[src/rtl/alu_exec_unit.sv]
// alu_exec_unit: execute-stage ALU with merged ALUOp/func7/func3 decode.
// Single-cycle integer ops complete one cycle after accept. With ALU_MDEXT_EN
// defined, the RV32M group runs on an iterative shift-add multiplier and a
// restoring divider. Without the macro, func7=0000001 decodes as illegal.
// Ports:
//   clk, rst           clock, synchronous active-high reset
//   in_valid/in_ready  operation offer / accept handshake
//   alu_op             00 add, 01 sub, 10 R-type decode, 11 add
//   func7, func3       R-type function fields (used only when alu_op=10)
//   op_a, op_b         operands
//   out_valid/out_ready result handshake
//   result, zero       registered result and result==0 flag
//   illegal            unsupported encoding (result forced to 0)
//   busy               multi-cycle multiply/divide in progress
module alu_exec_unit #(
  parameter int unsigned XLEN          = 32,
  parameter int unsigned MUL_STEP_BITS = 1
) (
  input  logic            clk,
  input  logic            rst,
  input  logic            in_valid,
  output logic            in_ready,
  input  logic [1:0]      alu_op,
  input  logic [6:0]      func7,
  input  logic [2:0]      func3,
  input  logic [XLEN-1:0] op_a,
  input  logic [XLEN-1:0] op_b,
  output logic            out_valid,
  input  logic            out_ready,
  output logic [XLEN-1:0] result,
  output logic            zero,
  output logic            illegal,
  output logic            busy
);
  localparam int unsigned SHW = $clog2(XLEN);

  typedef enum logic [1:0] {S_IDLE, S_MUL, S_DIV} state_e;

  state_e          state_q, state_d;
  logic [XLEN-1:0] res_q, res_d;
  logic            zero_q, zero_d, ill_q, ill_d, vld_q, vld_d;
  logic            accept;
  logic [XLEN-1:0] sc_res, sc_out;
  logic            sc_ill;
  logic [SHW-1:0]  shamt;

`ifdef ALU_MDEXT_EN
  localparam int unsigned DW  = 2 * XLEN;
  localparam int unsigned CW  = $clog2(XLEN) + 1;
  localparam int unsigned NIT = XLEN / MUL_STEP_BITS;
  localparam logic [XLEN-1:0] MIN_NEG = {1'b1, {(XLEN-1){1'b0}}};

  logic            m_start, d_start, sel_hi, sign_a, sign_b, d_rem;
  logic            busy_q, busy_d;
  logic [DW-1:0]   acc_q, acc_d, mcand_q, mcand_d, acc_nx, prod;
  logic [XLEN-1:0] mplier_q, mplier_d, mag_a, mag_b;
  logic [XLEN-1:0] rem_q, rem_d, quo_q, quo_d, dvs_q, dvs_d;
  logic [XLEN-1:0] rem_nx, quo_nx, q_fin, r_fin;
  logic [XLEN:0]   r_sh, r_diff;
  logic [CW-1:0]   cnt_q, cnt_d;
  logic            neg_q, neg_d, rneg_q, rneg_d, sel_q, sel_d;
`endif

  // Operation decode and single-cycle result.
  always_comb begin
    sc_res = '0;
    sc_ill = 1'b0;
    shamt  = op_b[SHW-1:0];
`ifdef ALU_MDEXT_EN
    m_start = 1'b0;
    d_start = 1'b0;
    sel_hi  = 1'b0;
    sign_a  = 1'b0;
    sign_b  = 1'b0;
    d_rem   = 1'b0;
`endif
    case (alu_op)
      2'b01: sc_res = op_a - op_b;
      2'b10: begin
        if (func7 == 7'b0000000) begin
          case (func3)
            3'b000:  sc_res = op_a + op_b;
            3'b001:  sc_res = op_a << shamt;
            3'b010:  sc_res = XLEN'($signed(op_a) < $signed(op_b));
            3'b011:  sc_res = XLEN'(op_a < op_b);
            3'b100:  sc_res = op_a ^ op_b;
            3'b101:  sc_res = op_a >> shamt;
            3'b110:  sc_res = op_a | op_b;
            default: sc_res = op_a & op_b;
          endcase
        end else if (func7 == 7'b0100000) begin
          case (func3)
            3'b000:  sc_res = op_a - op_b;
            3'b101:  sc_res = XLEN'($signed(op_a) >>> shamt);
            default: sc_ill = 1'b1;
          endcase
        end else if (func7 == 7'b0000001) begin
`ifdef ALU_MDEXT_EN
          if (!func3[2]) begin
            m_start = 1'b1;
            sel_hi  = (func3 != 3'b000);
            sign_a  = (func3 != 3'b011);
            sign_b  = !func3[1];
          end else begin
            sign_a = !func3[0];
            sign_b = !func3[0];
            d_rem  = func3[1];
            // Divide-by-zero and signed overflow resolve without iterating.
            if (op_b == '0) begin
              sc_res = d_rem ? op_a : '1;
            end else if (sign_a && (op_a == MIN_NEG) && (op_b == '1)) begin
              sc_res = d_rem ? '0 : op_a;
            end else begin
              d_start = 1'b1;
            end
          end
`else
          sc_ill = 1'b1;
`endif
        end else begin
          sc_ill = 1'b1;
        end
      end
      default: sc_res = op_a + op_b;
    endcase
  end

  assign sc_out   = sc_ill ? '0 : sc_res;
  assign in_ready = (state_q == S_IDLE) && (!vld_q || out_ready);
  assign accept   = in_valid && in_ready;

`ifdef ALU_MDEXT_EN
  // Magnitudes of the operands; signedness is chosen by the decode.
  assign mag_a  = (sign_a && op_a[XLEN-1]) ? -op_a : op_a;
  assign mag_b  = (sign_b && op_b[XLEN-1]) ? -op_b : op_b;
  // Shift-add step: accumulate the multiplicand scaled by the low multiplier digit.
  assign acc_nx = acc_q + mcand_q * DW'(mplier_q[MUL_STEP_BITS-1:0]);
  assign prod   = neg_q ? -acc_nx : acc_nx;
  // Restoring step: trial-subtract the divisor from the shifted partial remainder.
  assign r_sh   = {rem_q, quo_q[XLEN-1]};
  assign r_diff = r_sh - {1'b0, dvs_q};
  assign rem_nx = r_diff[XLEN] ? r_sh[XLEN-1:0] : r_diff[XLEN-1:0];
  assign quo_nx = {quo_q[XLEN-2:0], !r_diff[XLEN]};
  assign q_fin  = neg_q ? -quo_nx : quo_nx;
  assign r_fin  = rneg_q ? -rem_nx : rem_nx;
`endif

  // Next-state and result-register logic.
  always_comb begin
    state_d = state_q;
    res_d   = res_q;
    zero_d  = zero_q;
    ill_d   = ill_q;
    vld_d   = vld_q && !out_ready;
`ifdef ALU_MDEXT_EN
    busy_d   = busy_q;
    acc_d    = acc_q;
    mcand_d  = mcand_q;
    mplier_d = mplier_q;
    rem_d    = rem_q;
    quo_d    = quo_q;
    dvs_d    = dvs_q;
    cnt_d    = cnt_q;
    neg_d    = neg_q;
    rneg_d   = rneg_q;
    sel_d    = sel_q;
`endif
    case (state_q)
      S_IDLE: begin
        if (accept) begin
`ifdef ALU_MDEXT_EN
          if (m_start) begin
            state_d  = S_MUL;
            busy_d   = 1'b1;
            acc_d    = '0;
            mcand_d  = DW'(mag_a);
            mplier_d = mag_b;
            neg_d    = (sign_a && op_a[XLEN-1]) ^ (sign_b && op_b[XLEN-1]);
            sel_d    = sel_hi;
            cnt_d    = '0;
          end else if (d_start) begin
            state_d = S_DIV;
            busy_d  = 1'b1;
            rem_d   = '0;
            quo_d   = mag_a;
            dvs_d   = mag_b;
            neg_d   = (sign_a && op_a[XLEN-1]) ^ (sign_b && op_b[XLEN-1]);
            rneg_d  = sign_a && op_a[XLEN-1];
            sel_d   = d_rem;
            cnt_d   = '0;
          end else
`endif
          begin
            res_d  = sc_out;
            zero_d = (sc_out == '0);
            ill_d  = sc_ill;
            vld_d  = 1'b1;
          end
        end
      end
`ifdef ALU_MDEXT_EN
      S_MUL: begin
        acc_d    = acc_nx;
        mcand_d  = mcand_q << MUL_STEP_BITS;
        mplier_d = mplier_q >> MUL_STEP_BITS;
        cnt_d    = cnt_q + CW'(1);
        if (cnt_q == CW'(NIT - 1)) begin
          state_d = S_IDLE;
          busy_d  = 1'b0;
          res_d   = sel_q ? prod[DW-1:XLEN] : prod[XLEN-1:0];
          zero_d  = (res_d == '0);
          ill_d   = 1'b0;
          vld_d   = 1'b1;
        end
      end
      S_DIV: begin
        rem_d = rem_nx;
        quo_d = quo_nx;
        cnt_d = cnt_q + CW'(1);
        if (cnt_q == CW'(XLEN - 1)) begin
          state_d = S_IDLE;
          busy_d  = 1'b0;
          res_d   = sel_q ? r_fin : q_fin;
          zero_d  = (res_d == '0);
          ill_d   = 1'b0;
          vld_d   = 1'b1;
        end
      end
`endif
      default: state_d = S_IDLE;
    endcase
  end

  // State and result registers.
  always_ff @(posedge clk) begin
    if (rst) begin
      state_q <= S_IDLE;
      res_q   <= '0;
      zero_q  <= 1'b0;
      ill_q   <= 1'b0;
      vld_q   <= 1'b0;
`ifdef ALU_MDEXT_EN
      busy_q   <= 1'b0;
      acc_q    <= '0;
      mcand_q  <= '0;
      mplier_q <= '0;
      rem_q    <= '0;
      quo_q    <= '0;
      dvs_q    <= '0;
      cnt_q    <= '0;
      neg_q    <= 1'b0;
      rneg_q   <= 1'b0;
      sel_q    <= 1'b0;
`endif
    end else begin
      state_q <= state_d;
      res_q   <= res_d;
      zero_q  <= zero_d;
      ill_q   <= ill_d;
      vld_q   <= vld_d;
`ifdef ALU_MDEXT_EN
      busy_q   <= busy_d;
      acc_q    <= acc_d;
      mcand_q  <= mcand_d;
      mplier_q <= mplier_d;
      rem_q    <= rem_d;
      quo_q    <= quo_d;
      dvs_q    <= dvs_d;
      cnt_q    <= cnt_d;
      neg_q    <= neg_d;
      rneg_q   <= rneg_d;
      sel_q    <= sel_d;
`endif
    end
  end

  assign out_valid = vld_q;
  assign result    = res_q;
  assign zero      = zero_q;
  assign illegal   = ill_q;
`ifdef ALU_MDEXT_EN
  assign busy      = busy_q;
`else
  assign busy      = 1'b0;
`endif

endmodule

[config.mk]
export PLATFORM = asap7
export DESIGN_NAME = alu_exec_unit
export DESIGN_NICKNAME = d
export VERILOG_FILES = /design/src/rtl/alu_exec_unit.sv
export SDC_FILE = /design/constraint.sdc
export NUM_CORES = 1
export LEC_CHECK = 0
export BUFFER_PORTS_ARGS = -buffer_cell BUFx2_ASAP7_75t_R
export CAP_MARGIN = 20
export CORE_AREA = 1.2 1.2 16.7 32.3
export CORNER = BC
export CTS_BUF_LIST = BUFx16f_ASAP7_75t_R
export CTS_CLUSTER_SIZE = 8
export DETAILED_ROUTE_END_ITERATION = 6
export DIE_AREA = 0 0 17.9 33.5
export GPL_TIMING_DRIVEN = 0
export PLACE_DENSITY = 0.65
export SLEW_MARGIN = 25
export SYNTH_ARGS = -nofsm -noshare
export SYNTH_HDL_FRONTEND = slang
export SYNTH_SLANG_ARGS = --single-unit
[constraint.sdc]
# times in ps, capacitances in fF
create_clock -name clk -period 460 [get_ports clk]
set_clock_uncertainty 10 [all_clocks]
set_input_delay 46 -clock clk [delete_from_list [all_inputs] [get_ports clk]]
set_output_delay 46 -clock clk [all_outputs]
set_load 0.5 [all_outputs]
==> results of run 1 <==
[layout make-up]
cell class,count,area (sq um)
Clock inverter,3,0.160
Tap cell,228,6.65
Tie cell,1,0.0437
Sequential cell,35,10.2
Timing Repair Buffer,109,8.79
Buffer,170,14.4
Fill cell,2685,258
Inverter,130,5.92
Multi-Input combinational cell,1506,170
Clock buffer,5,1.60
[report_power, final]
| group | switching, uW | internal (uW) |
|---|---|---|
| clock network | 48.8 | 100 |
| logic | 460 | 391 |
| registers | 3.43 | 130 |
| total | 512 | 622 |
[timing repair]
item / CTS / global route
setup buffers: 23 / 14
gates cloned: 0 / 0
pin swaps: 23 / 20
endpoints found under the setup margin: 4 / 2
resized for setup: 36 / 9
[cell usage after synthesis (43+ instances only)]
cell type and count:
NAND2x1_ASAP7_75t_R 168, AO21x1_ASAP7_75t_R 152, BUFx2_ASAP7_75t_R 150, OA211x2_ASAP7_75t_R 145, OA21x2_ASAP7_75t_R 143, INVx1_ASAP7_75t_R 129, AND2x2_ASAP7_75t_R 125, OR3x1_ASAP7_75t_R 89
XNOR2x2_ASAP7_75t_R 67, MAJx2_ASAP7_75t_R 55, AND3x1_ASAP7_75t_R 50, NOR2x1_ASAP7_75t_R 49, OR2x2_ASAP7_75t_R 44, AO22x1_ASAP7_75t_R 43
[worst max-delay path: cells and delay by family]
kind / cells / cell delay (ps)
simple gates: 11 / 192
compound gates: 7 / 132
buf+inv: 2 / 42
xor+xnor: 1 / 30
fa+ha+maj: 2 / 59
[kinds of logic (layout without fill, tap and decap cells)]
family / after synthesis / count (layout) / share of synthesized area (%)
compound gates: 745 / 745 / 45.6
xor+xnor: 103 / 103 / 8.31
fa+ha+maj: 58 / 58 / 3.93
buf+inv: 304 / 417 / 9.72
flops: 35 / 35 / 5.13
other cells: 1 / 1 / 0.0220
simple gates: 600 / 600 / 27.3
[how the worst max path moves through the flow]
stage | slack [ps] | to | cells after the start | from
after floorplan | -49 | zero | 24 | op_b[0]
after global routing | -44 | result[31] | 25 | op_b[0]
after CTS | -39 | zero | 25 | op_b[0]
after global placement | -135 | zero | 23 | op_b[1]
final | -39 | zero | 23 | op_b[16]
after detailed placement | -136 | zero | 23 | op_b[1]
[flip-flops by register name (all words and copies together) (netlist names)]
signal / cells
illegal: 1
out_valid: 1
result: 32
zero: 1
[per-stage QoR]
step | area [sq um] | hold WS (ps) | total power, uW
6_report | 217 | 18.7 | 1130
5_1_grt | 217 | 18.4 | 1150
4_1_cts | 216 | 15.8 | 1110
3_5_place_dp | 211 | 30.8 | 945
3_3_place_gp | 211 | 30.5 | 941
2_1_floorplan | 200 | 29.0 | 801
[layer usage]
metal  GRT usage (%)  vias to the layer above
M1                 -                     7013
M2              24.9                    10946
M3              38.3                     2100
M4              1.94                      708
M5              14.9                       43
M6             0.114                       38
M7              2.77                        -
==> key figures, run 1 <==
Worst setup path
  • Highest net fanout along the worst path: 10
  • Critical path launch point type: primary input
  • Critical-path top delay cell: FAx1_ASAP7_75t_R
  • Biggest cell delay along the critical path: 38 ps
  • Crit Reg-Reg Startpoint: out_valid
  • Setup slack on the worst flop-to-flop path: 166 ps
  • Cells on worst reg2reg path: 10
  • Worst flop-to-flop path endpoint: zero
  • Data required time at the worst endpoint: 471 ps
  • Critical Setup Path Class: in -> reg
  • CP cell instances: BUFx2, XNOR2x2, NAND2x1, OR3x2, OR2x2, OR3x1, AO21x1, NAND3x1, MAJx2, NAND2x1, OA21x2, FAx1, BUFx3, AND3x1, OA211x2, NOR2x1, AND4x1, OA211x2, AND2x2, AO221x1, OA21x2, AND5x1, AO32x2
  • Crit end category: flop
  • Arrival time worst endpoint: 510 ps

Drt
  • Drt first pass iters: 6
  • Initial DRC Count: 533
  • Post-DRT Antenna Nets: 0
  • Routed len/inst: 4.03 um
  • Vias after detailed routing: between 20k and 25k
  • Wire length on M2: 2.08 mm
  • Total Routed Length: 8.81 mm
  • M3 wirelength from detailed routing: ~4.5 mm
  • Ratio of routed vias to standard cells: 9.53
  • DRC violation count after routing: 0
  • Highest layer used for signal routing: M7
  • Routed length on M4: approximately 750 um

GRT
  • Vias in the first global route: 18.5k
  • Global-route usage over all layers: roughly 17%
  • Largest net degree at the start of global routing: 20
  • Total gr overflow: 0
  • Wire length of the first global-routing pass: 11.9 mm

Synthesis
  • Primary FF master, synth: DFFHQNx1_ASAP7_75t_R
  • Syn nets: about 1.9k
  • Number of register bits inferred by synthesis: 35
  • Synth Area per Inst: 0.108 sq um
  • Ys Warns: 1
  • Biggest area contributors in the synthesized netlist: OA211x2_ASAP7_75t_R (8.5%), NAND2x1_ASAP7_75t_R (7.4%), OA21x2_ASAP7_75t_R (7.3%)
  • Gate count after technology mapping: 1846
  • Area of the mapped netlist: 199 sq um
  • Post-synth ARST share: 0%
  • Area share of the largest cell type after synthesis: roughly 8.5%
  • Largest area contributor in the synthesized netlist: OA211x2_ASAP7_75t_R
  • Count of distinct cell types in the synthesized netlist: 53
  • Register area share after synthesis: 5.13%

Finish
  • Commonest cells after routing, fill and taps aside: BUFx2_ASAP7_75t_R (204), NAND2x1_ASAP7_75t_R (168), AO21x1_ASAP7_75t_R (152)
  • Final #Nets: 2041
  • Core utilization of the finished layout: 45.7%
  • Total inserted antenna cells: 0
  • Commonest non-fill, non-tap cell in the layout: BUFx2_ASAP7_75t_R
  • Synth-to-layout area growth: 9.19%
  • Fraction of layout instances using a drive strength above 1: 50.4%
  • Post-Layout Cell Count: roughly 2.2k

Timing
  • Actual slew at the worst max-slew pin: 81.8 ps
  • Number of failing hold endpoints at the final stage: 0
  • Minimum clock period after layout: 499 ps
  • Final total negative setup slack: -72.5 ps
  • Rel. slew slack: 74.4%
  • Period Utilization, post-route: 108%
  • Maximum achievable frequency: 2000 MHz
  • Max Slew Vio Count: 0
  • Setup violation total in the final timing report: 2
  • Unrepaired setup endpoints after global routing: yes
  • Final setup margin: -38.9 ps

Die
  • Core box area: 475 sq um
  • Die height: 33.5 um
  • Top Ports: 117
  • Starting density of the core: 41.9%
  • Placement row count: 114
  • Die Width: around 18 um
  • Full die area: 600 sq um

Clocking
  • # hold bufs at CTS: 0
  • Number of levels in the clock H-tree: 2
  • Maximum root-to-sink buffer count: 2
  • Clock insertion delay at the later pin of the skew report: 32 ps
  • Clk pin slew, worst setup/hold paths: 7 ps
  • Total CTS buffers: 5
  • CTS tree: built
  • Clock sink total: 35
  • Root buf cell: BUFx16f_ASAP7_75t_R

Min path
  • Worst min path class: in -> reg
  • Worst Hold Endpoint: out_valid
  • Worst hold path depth: 2
  • Hold Path Origin: rst

Placement
  • Final HPWL DP: 7.61 mm
  • Worst setup slack after placement: -136 ps
  • Placed instance count: 2146
  • Port buffer count: between 70 and 80
  • Routability congestion estimate: 0.831

Power
  • Power per unit of standard cell area: between 5000 and 6000 nW/um^2
  • LEAKAGE: about 0.14 uW
  • Worst ir drop on vdd: 4.29 mV

Outcome
  • Result of the run: finished with violations
  • Violated checks: negative setup slack

Job
  • Number of max-capacitance violations reported: 0
Power figures use the tool's default switching activity.
==> inputs of run 2 (changes only) <==
--- a/config.mk
+++ b/config.mk
@@ -15,6 +15,7 @@
 export DIE_AREA = 0 0 17.9 33.5
 export GPL_TIMING_DRIVEN = 0
 export PLACE_DENSITY = 0.65
+export SETUP_SLACK_MARGIN = 20.0
 export SLEW_MARGIN = 25
 export SYNTH_ARGS = -nofsm -noshare
 export SYNTH_HDL_FRONTEND = slang
==> run 2 against run 1 <==
The run still ends with negative setup slack unresolved. Clock power hardly changed. Cell area hardly changed. Hold slack worse by 0.36 ps. Routed wire length is 0.71% higher. Fmax is 2.9% lower. Register-to-register slack hardly changed. Setup slack worse by 15 ps. Non-clock buffer count stayed put. Via count is 0.29% higher. First-iteration DRC count is 13% higher. Largest cell class unchanged. Largest power group unchanged. Highest routed layer unchanged.
==> key figures, run 2 (synthesis results as in run 1) <==
Outcome
  • Result of the run: finished with violations
  • Violated checks: negative setup slack

Finish
  • Flip-flop count of the largest register, all copies and words added: 32
  • Post-Layout Cell Count: 2187
  • Final #Nets: around 2k
  • Commonest cells after routing, fill and taps aside: BUFx2_ASAP7_75t_R (205), NAND2x1_ASAP7_75t_R (167), AO21x1_ASAP7_75t_R (152)
  • Fraction of layout instances using a drive strength above 1: 50.4%
  • Commonest non-fill, non-tap cell in the layout: BUFx2_ASAP7_75t_R
  • Synth-to-layout area growth: 9.18%
  • Total inserted antenna cells: 0

Clocking
  • # hold bufs at CTS: 0
  • Root buf cell: BUFx16f_ASAP7_75t_R
  • CTS tree: built
  • Clock sink total: 35
  • Clk pin slew, worst setup/hold paths: ~7.5 ps
  • Total CTS buffers: 5
  • Clock insertion delay at the later pin of the skew report: 32 ps
  • Number of levels in the clock H-tree: 2
  • Maximum root-to-sink buffer count: 2

GRT
  • Global-route usage over all layers: 16.9%
  • Vias in the first global route: 18.5k
  • Wire length of the first global-routing pass: 11.9 mm
  • Largest net degree at the start of global routing: 11
  • Total gr overflow: 0

Timing
  • Max Slew Vio Count: 0
  • Unrepaired setup endpoints after global routing: yes
  • Min Hold Slack: 18.4 ps
  • Final total negative setup slack: -102 ps
  • Actual slew at the worst max-slew pin: between 80 and 90 ps
  • Minimum clock period after layout: between 500 and 600 ps
  • Final setup margin: -54.0 ps
  • Maximum achievable frequency: 1950 MHz
  • Period Utilization, post-route: 112%
  • Setup violation total in the final timing report: 2
  • Number of failing hold endpoints at the final stage: 0
  • Rel. slew slack: 74.5%

Drt
  • DRC violation count after routing: 0
  • Total Routed Length: approximately 9 mm
  • Ratio of routed vias to standard cells: 9.56
  • Initial DRC Count: a little over 600
  • Vias after detailed routing: 20.9k
  • Post-DRT Antenna Nets: 0
  • Drt first pass iters: 4
  • Routed len/inst: ~4.1 um

Die
  • Placement row count: between 100 and 150
  • Top Ports: ~120
  • Starting density of the core: 41.9%
  • Die Width: 17.9 um
  • Die height: 33.5 um
  • Core box area: around 480 sq um
  • Full die area: 600 sq um

Placement
  • Placed instance count: 2146
  • Final HPWL DP: about 7.6 mm
  • Routability congestion estimate: 0.830
  • Port buffer count: 72

Worst setup path
  • Highest net fanout along the worst path: 10
  • Critical path launch point type: primary input
  • Data required time at the worst endpoint: 471 ps
  • Crit end category: flop
  • Critical Setup Path Class: in -> reg
  • Arrival time worst endpoint: 525 ps

Job
  • Number of max-capacitance violations reported: 0

Min path
  • Worst min path class: in -> reg

Power
  • Worst ir drop on vdd: around 5.0 mV
  • Power per unit of standard cell area: approximately 5200 nW/um^2
  • Total Power Consumption: 1140 uW
  • LEAKAGE: 0.143 uW
==> run 2: worst max-delay path, stage by stage <==
cell	delay, ps
BUFx2_ASAP7_75t_R	24
XNOR2x2_ASAP7_75t_R	30
NAND2x1_ASAP7_75t_R	10
OR3x1_ASAP7_75t_R	31
OA21x2_ASAP7_75t_R	25
OA21x2_ASAP7_75t_R	24
AO21x1_ASAP7_75t_R	20
NAND3x1_ASAP7_75t_R	13
MAJx2_ASAP7_75t_R	21
NAND2x1_ASAP7_75t_R	6
OA21x2_ASAP7_75t_R	15
FAx1_ASAP7_75t_R	51
BUFx3_ASAP7_75t_R	18
AND3x1_ASAP7_75t_R	12
OA211x2_ASAP7_75t_R	22
NOR2x1_ASAP7_75t_R	10
AND4x1_ASAP7_75t_R	22
OA211x2_ASAP7_75t_R	21
AND2x2_ASAP7_75t_R	15
AO221x1_ASAP7_75t_R	14
OA21x2_ASAP7_75t_R	19
AND5x1_ASAP7_75t_R	27
AO32x2_ASAP7_75t_R	21
==> run 2: cell type report <==
| class | count | area [sq um] |
|---|---|---|
| fillers | 2686 | 258 |
| multi-input cells | 1506 | 170 |
| plain buffers | 174 | 14.7 |
| flip-flops and latches | 35 | 10.2 |
| repair buffers | 105 | 8.43 |
| well taps | 228 | 6.65 |
| inverters | 130 | 5.90 |
| clock buffers | 5 | 1.60 |
| clock inverters | 3 | 0.160 |
| tie cells | 1 | 0.0437 |
==> run 2: what timing repair did <==
action / 4_1_cts / 5_1_grt
setup endpoints to repair: 7 / 4
pin swaps: 27 / 13
resized for setup: 39 / 6
setup buffers: 31 / 2
endpoints found under the hold margin: 0 / 0
==> run 2: routing by layer <==
layer | routed length (um) | share of wire [%] | GRT usage (%) | vias to the layer above
M2 | 2070 | 23 | 24.4 | 11018
M6 | 4 | 0.045 | 0.0208 | 10
M4 | 787 | 8.9 | 2.53 | 708
M7 | 29 | 0.33 | 0.269 | -
M3 | 4610 | 52 | 39.1 | 2140
M5 | 1380 | 16 | 15.9 | 19
M1 | - | - | - | 7014
==> run 2: final timing paths <==
| check | start | end | slack, ps | depth (start not counted) |
|---|---|---|---|---|
| max | op_b[16] | zero | -54 | 23 |
| min reg2reg | result[10] | result[10] | 31 | 1 |
| max reg2reg | out_valid | zero | 165 | 10 |
| min | rst | out_valid | 18 | 2 |
==> run 2: per-stage QoR <==
stage / utilization [%] / setup slack (ps) / area (sq um)
final: 45.7 / -54.0 / 217
after global routing: 45.7 / -45.7 / 217
after CTS: 45.6 / -38.5 / 217
after detailed placement: 44.5 / -140 / 211
after global placement: 44.5 / -137 / 211
after floorplan: - / -49.2 / 200
==> run 2: power breakdown <==
group	internal (uW)	total [uW]	switching, uW	leakage (uW)
clock	100	149	48.6	0.00171
sequential	130	134	3.47	0.00563
combinational	391	853	462	0.136
total	622	1140	514	0.143
==> inputs of run 3 (changes only) <==
--- a/config.mk
+++ b/config.mk
@@ -9,7 +9,7 @@
 export CAP_MARGIN = 20
 export CORE_AREA = 1.2 1.2 16.7 32.3
 export CORNER = BC
-export CTS_BUF_LIST = BUFx16f_ASAP7_75t_R
+export CTS_BUF_LIST = BUFx8_ASAP7_75t_R
 export CTS_CLUSTER_SIZE = 8
 export DETAILED_ROUTE_END_ITERATION = 6
 export DIE_AREA = 0 0 17.9 33.5
==> run 3 against run 2 <==
The flow still finishes with violations (negative setup slack). Via count is 0.51% higher. Global-route usage is essentially flat. Routed wire length is essentially flat. Largest power group unchanged.
==> key figures, run 3 (synthesis results as in run 1) <==
Worst setup path
  • Critical path launch point type: primary input
  • Arrival time worst endpoint: about 530 ps
  • CP Launch Point: op_a[12]
  • Crit end category: flop
  • Data required time at the worst endpoint: 478 ps
  • Crit Reg-Reg Startpoint: out_valid
  • Critical Setup Path Class: in -> reg
  • Highest net fanout along the worst path: 9

Timing
  • Unrepaired setup endpoints after global routing: yes
  • Actual slew at the worst max-slew pin: just over 80 ps
  • Setup violation total in the final timing report: 2
  • Rel. slew slack: 74.6%
  • Minimum clock period after layout: 507 ps
  • Max Slew Vio Count: 0
  • Final setup margin: -47.1 ps
  • Number of failing hold endpoints at the final stage: 0
  • Maximum achievable frequency: 1970 MHz
  • Period Utilization, post-route: 110%

Placement
  • Worst setup slack after placement: -140 ps
  • Routability congestion estimate: a little over 0.8
  • Placed instance count: 2146
  • Port buffer count: 72
  • Final HPWL DP: 7.64 mm

Finish
  • Flip-flop count of the largest register, all copies and words added: 32
  • Post-Layout Cell Count: ~2.2k
  • Commonest non-fill, non-tap cell in the layout: BUFx2_ASAP7_75t_R
  • Fraction of layout instances using a drive strength above 1: 50.4%
  • Filler cell count: around 2.7k
  • Final #Nets: 2041
  • Commonest cells after routing, fill and taps aside: BUFx2_ASAP7_75t_R (205), NAND2x1_ASAP7_75t_R (167), AO21x1_ASAP7_75t_R (152)
  • Synth-to-layout area growth: 8.89%
  • Total inserted antenna cells: 0

Clocking
  • Clock insertion delay at the later pin of the skew report: 36 ps
  • Root buf cell: BUFx8_ASAP7_75t_R
  • Total CTS buffers: 5
  • Number of levels in the clock H-tree: 2
  • Clock sink total: 35
  • # hold bufs at CTS: 0
  • Maximum root-to-sink buffer count: 2
  • Clk pin slew, worst setup/hold paths: 11 ps
  • CTS tree: built

Drt
  • Vias after detailed routing: between 20k and 25k
  • M3 wirelength from detailed routing: ~4.6 mm
  • Routed length on M4: 794 um
  • Wire length on M2: 2.06 mm
  • Ratio of routed vias to standard cells: 9.61
  • Post-DRT Antenna Nets: 0
  • DRC violation count after routing: 0
  • Total Routed Length: 8.88 mm
  • Initial DRC Count: 678
  • Drt first pass iters: 5
  • Routed len/inst: 4.06 um

Power
  • Total internal power: 589 uW
  • Fraction of power spent switching nets: between 40% and 50%
  • LEAKAGE: about 0.14 uW
  • Power per unit of standard cell area: 5050 nW/um^2
  • Portion of total power attributed to sequential cells: 12.1%
  • Proportion of power drawn by combinational gates: 78.0%
  • Worst ir drop on vdd: ~3.4 mV
  • Net Sw Power: 505 uW
  • Share of total power in the clock network: ~9.9%
  • Total Power Consumption: 1090 uW

GRT
  • Total gr overflow: 0
  • Largest net degree at the start of global routing: 11
  • Global-route usage over all layers: 16.9%
  • Vias in the first global route: 18.5k
  • Wire length of the first global-routing pass: 11.9 mm

Die
  • Starting density of the core: 41.9%
  • Placement row count: 114
  • Top Ports: 117
  • Die Width: 17.9 um
  • Die height: 33.5 um
  • Core box area: 475 sq um
  • Full die area: ~600 sq um

Outcome
  • Result of the run: finished with violations
  • Violated checks: negative setup slack

Min path
  • Worst min path class: in -> reg
  • Hold Path Origin: rst

Job
  • Number of max-capacitance violations reported: 0
## run 3: area by class of cell
cell class	count	area [sq um]	area share, %
multi-input combinational	1506	170	78.3
buffer	174	14.6	6.73
sequential	35	10.2	4.71
timing repair buffer	105	8.43	3.89
tap	228	6.65	3.07
inverter	130	5.90	2.72
clock buffer	7	1.22	0.565
clock inverter	1	0.0437	0.0202
tie	1	0.0437	0.0202
## run 3: final timing paths
| path | to | cells past startpoint | slack (ps) |
|---|---|---|---|
| setup / recovery | zero | 24 | -47 |
| hold / removal | out_valid | 2 | 12 |
| setup reg to reg | zero | 10 | 167 |
| hold reg to reg | result[10] | 1 | 31 |
## run 3: power by group through the flow
stage / registers, uW / clock network, uW / logic (uW)
after floorplan: 136 / 0 / 665
after global placement: 136 / 0 / 806
after detailed placement: 136 / 0 / 810
after CTS: 133 / 109 / 830
after global routing: 133 / 112 / 862
final: 133 / 108 / 853
## run 3: timing repair
action                                  CTS  global route
endpoints found under the setup margin    5             3
pin swaps                                27            12
setup buffers                            31             2
resized for setup                        39             3
## run 3: worst max-delay path, stage by stage
cell	delay (ps)
BUFx3_ASAP7_75t_R	18
INVx2_ASAP7_75t_R	14
OR3x1_ASAP7_75t_R	28
NAND2x1_ASAP7_75t_R	18
AOI22x1_ASAP7_75t_R	16
OA21x2_ASAP7_75t_R	25
OA21x2_ASAP7_75t_R	24
AO21x1_ASAP7_75t_R	20
NAND3x1_ASAP7_75t_R	14
MAJx2_ASAP7_75t_R	22
NAND2x1_ASAP7_75t_R	6
OA21x2_ASAP7_75t_R	15
FAx1_ASAP7_75t_R	50
BUFx3_ASAP7_75t_R	18
AND3x1_ASAP7_75t_R	12
OA211x2_ASAP7_75t_R	22
NOR2x1_ASAP7_75t_R	10
AND4x1_ASAP7_75t_R	22
OA211x2_ASAP7_75t_R	21
AND2x2_ASAP7_75t_R	15
AO221x1_ASAP7_75t_R	14
OA21x2_ASAP7_75t_R	18
AND5x1_ASAP7_75t_R	27
AO32x2_ASAP7_75t_R	21
## run 3: through the flow
step	utilization [%]	instance area, sq um	hold slack (ps)	TNS (ps)
after floorplan	-	200	29.0	-85.8
after global placement	44.5	211	30.5	-429
after detailed placement	44.5	211	30.5	-449
after CTS	45.5	216	11.0	-58.4
after global routing	45.6	217	12.6	-77.0
final	45.6	217	12.4	-87.5
## run 3: metal layers
| metal | track usage, % | part of all wire (%) | up-vias |
|---|---|---|---|
| M4 | 2.54 | 8.9 | 719 |
| M5 | 16.0 | 16 | 19 |
| M7 | 0.269 | 0.32 | - |
| M6 | 0.0208 | 0.068 | 12 |
| M1 | - | - | 7013 |
| M3 | 39.1 | 52 | 2189 |
| M2 | 24.4 | 23 | 11064 |
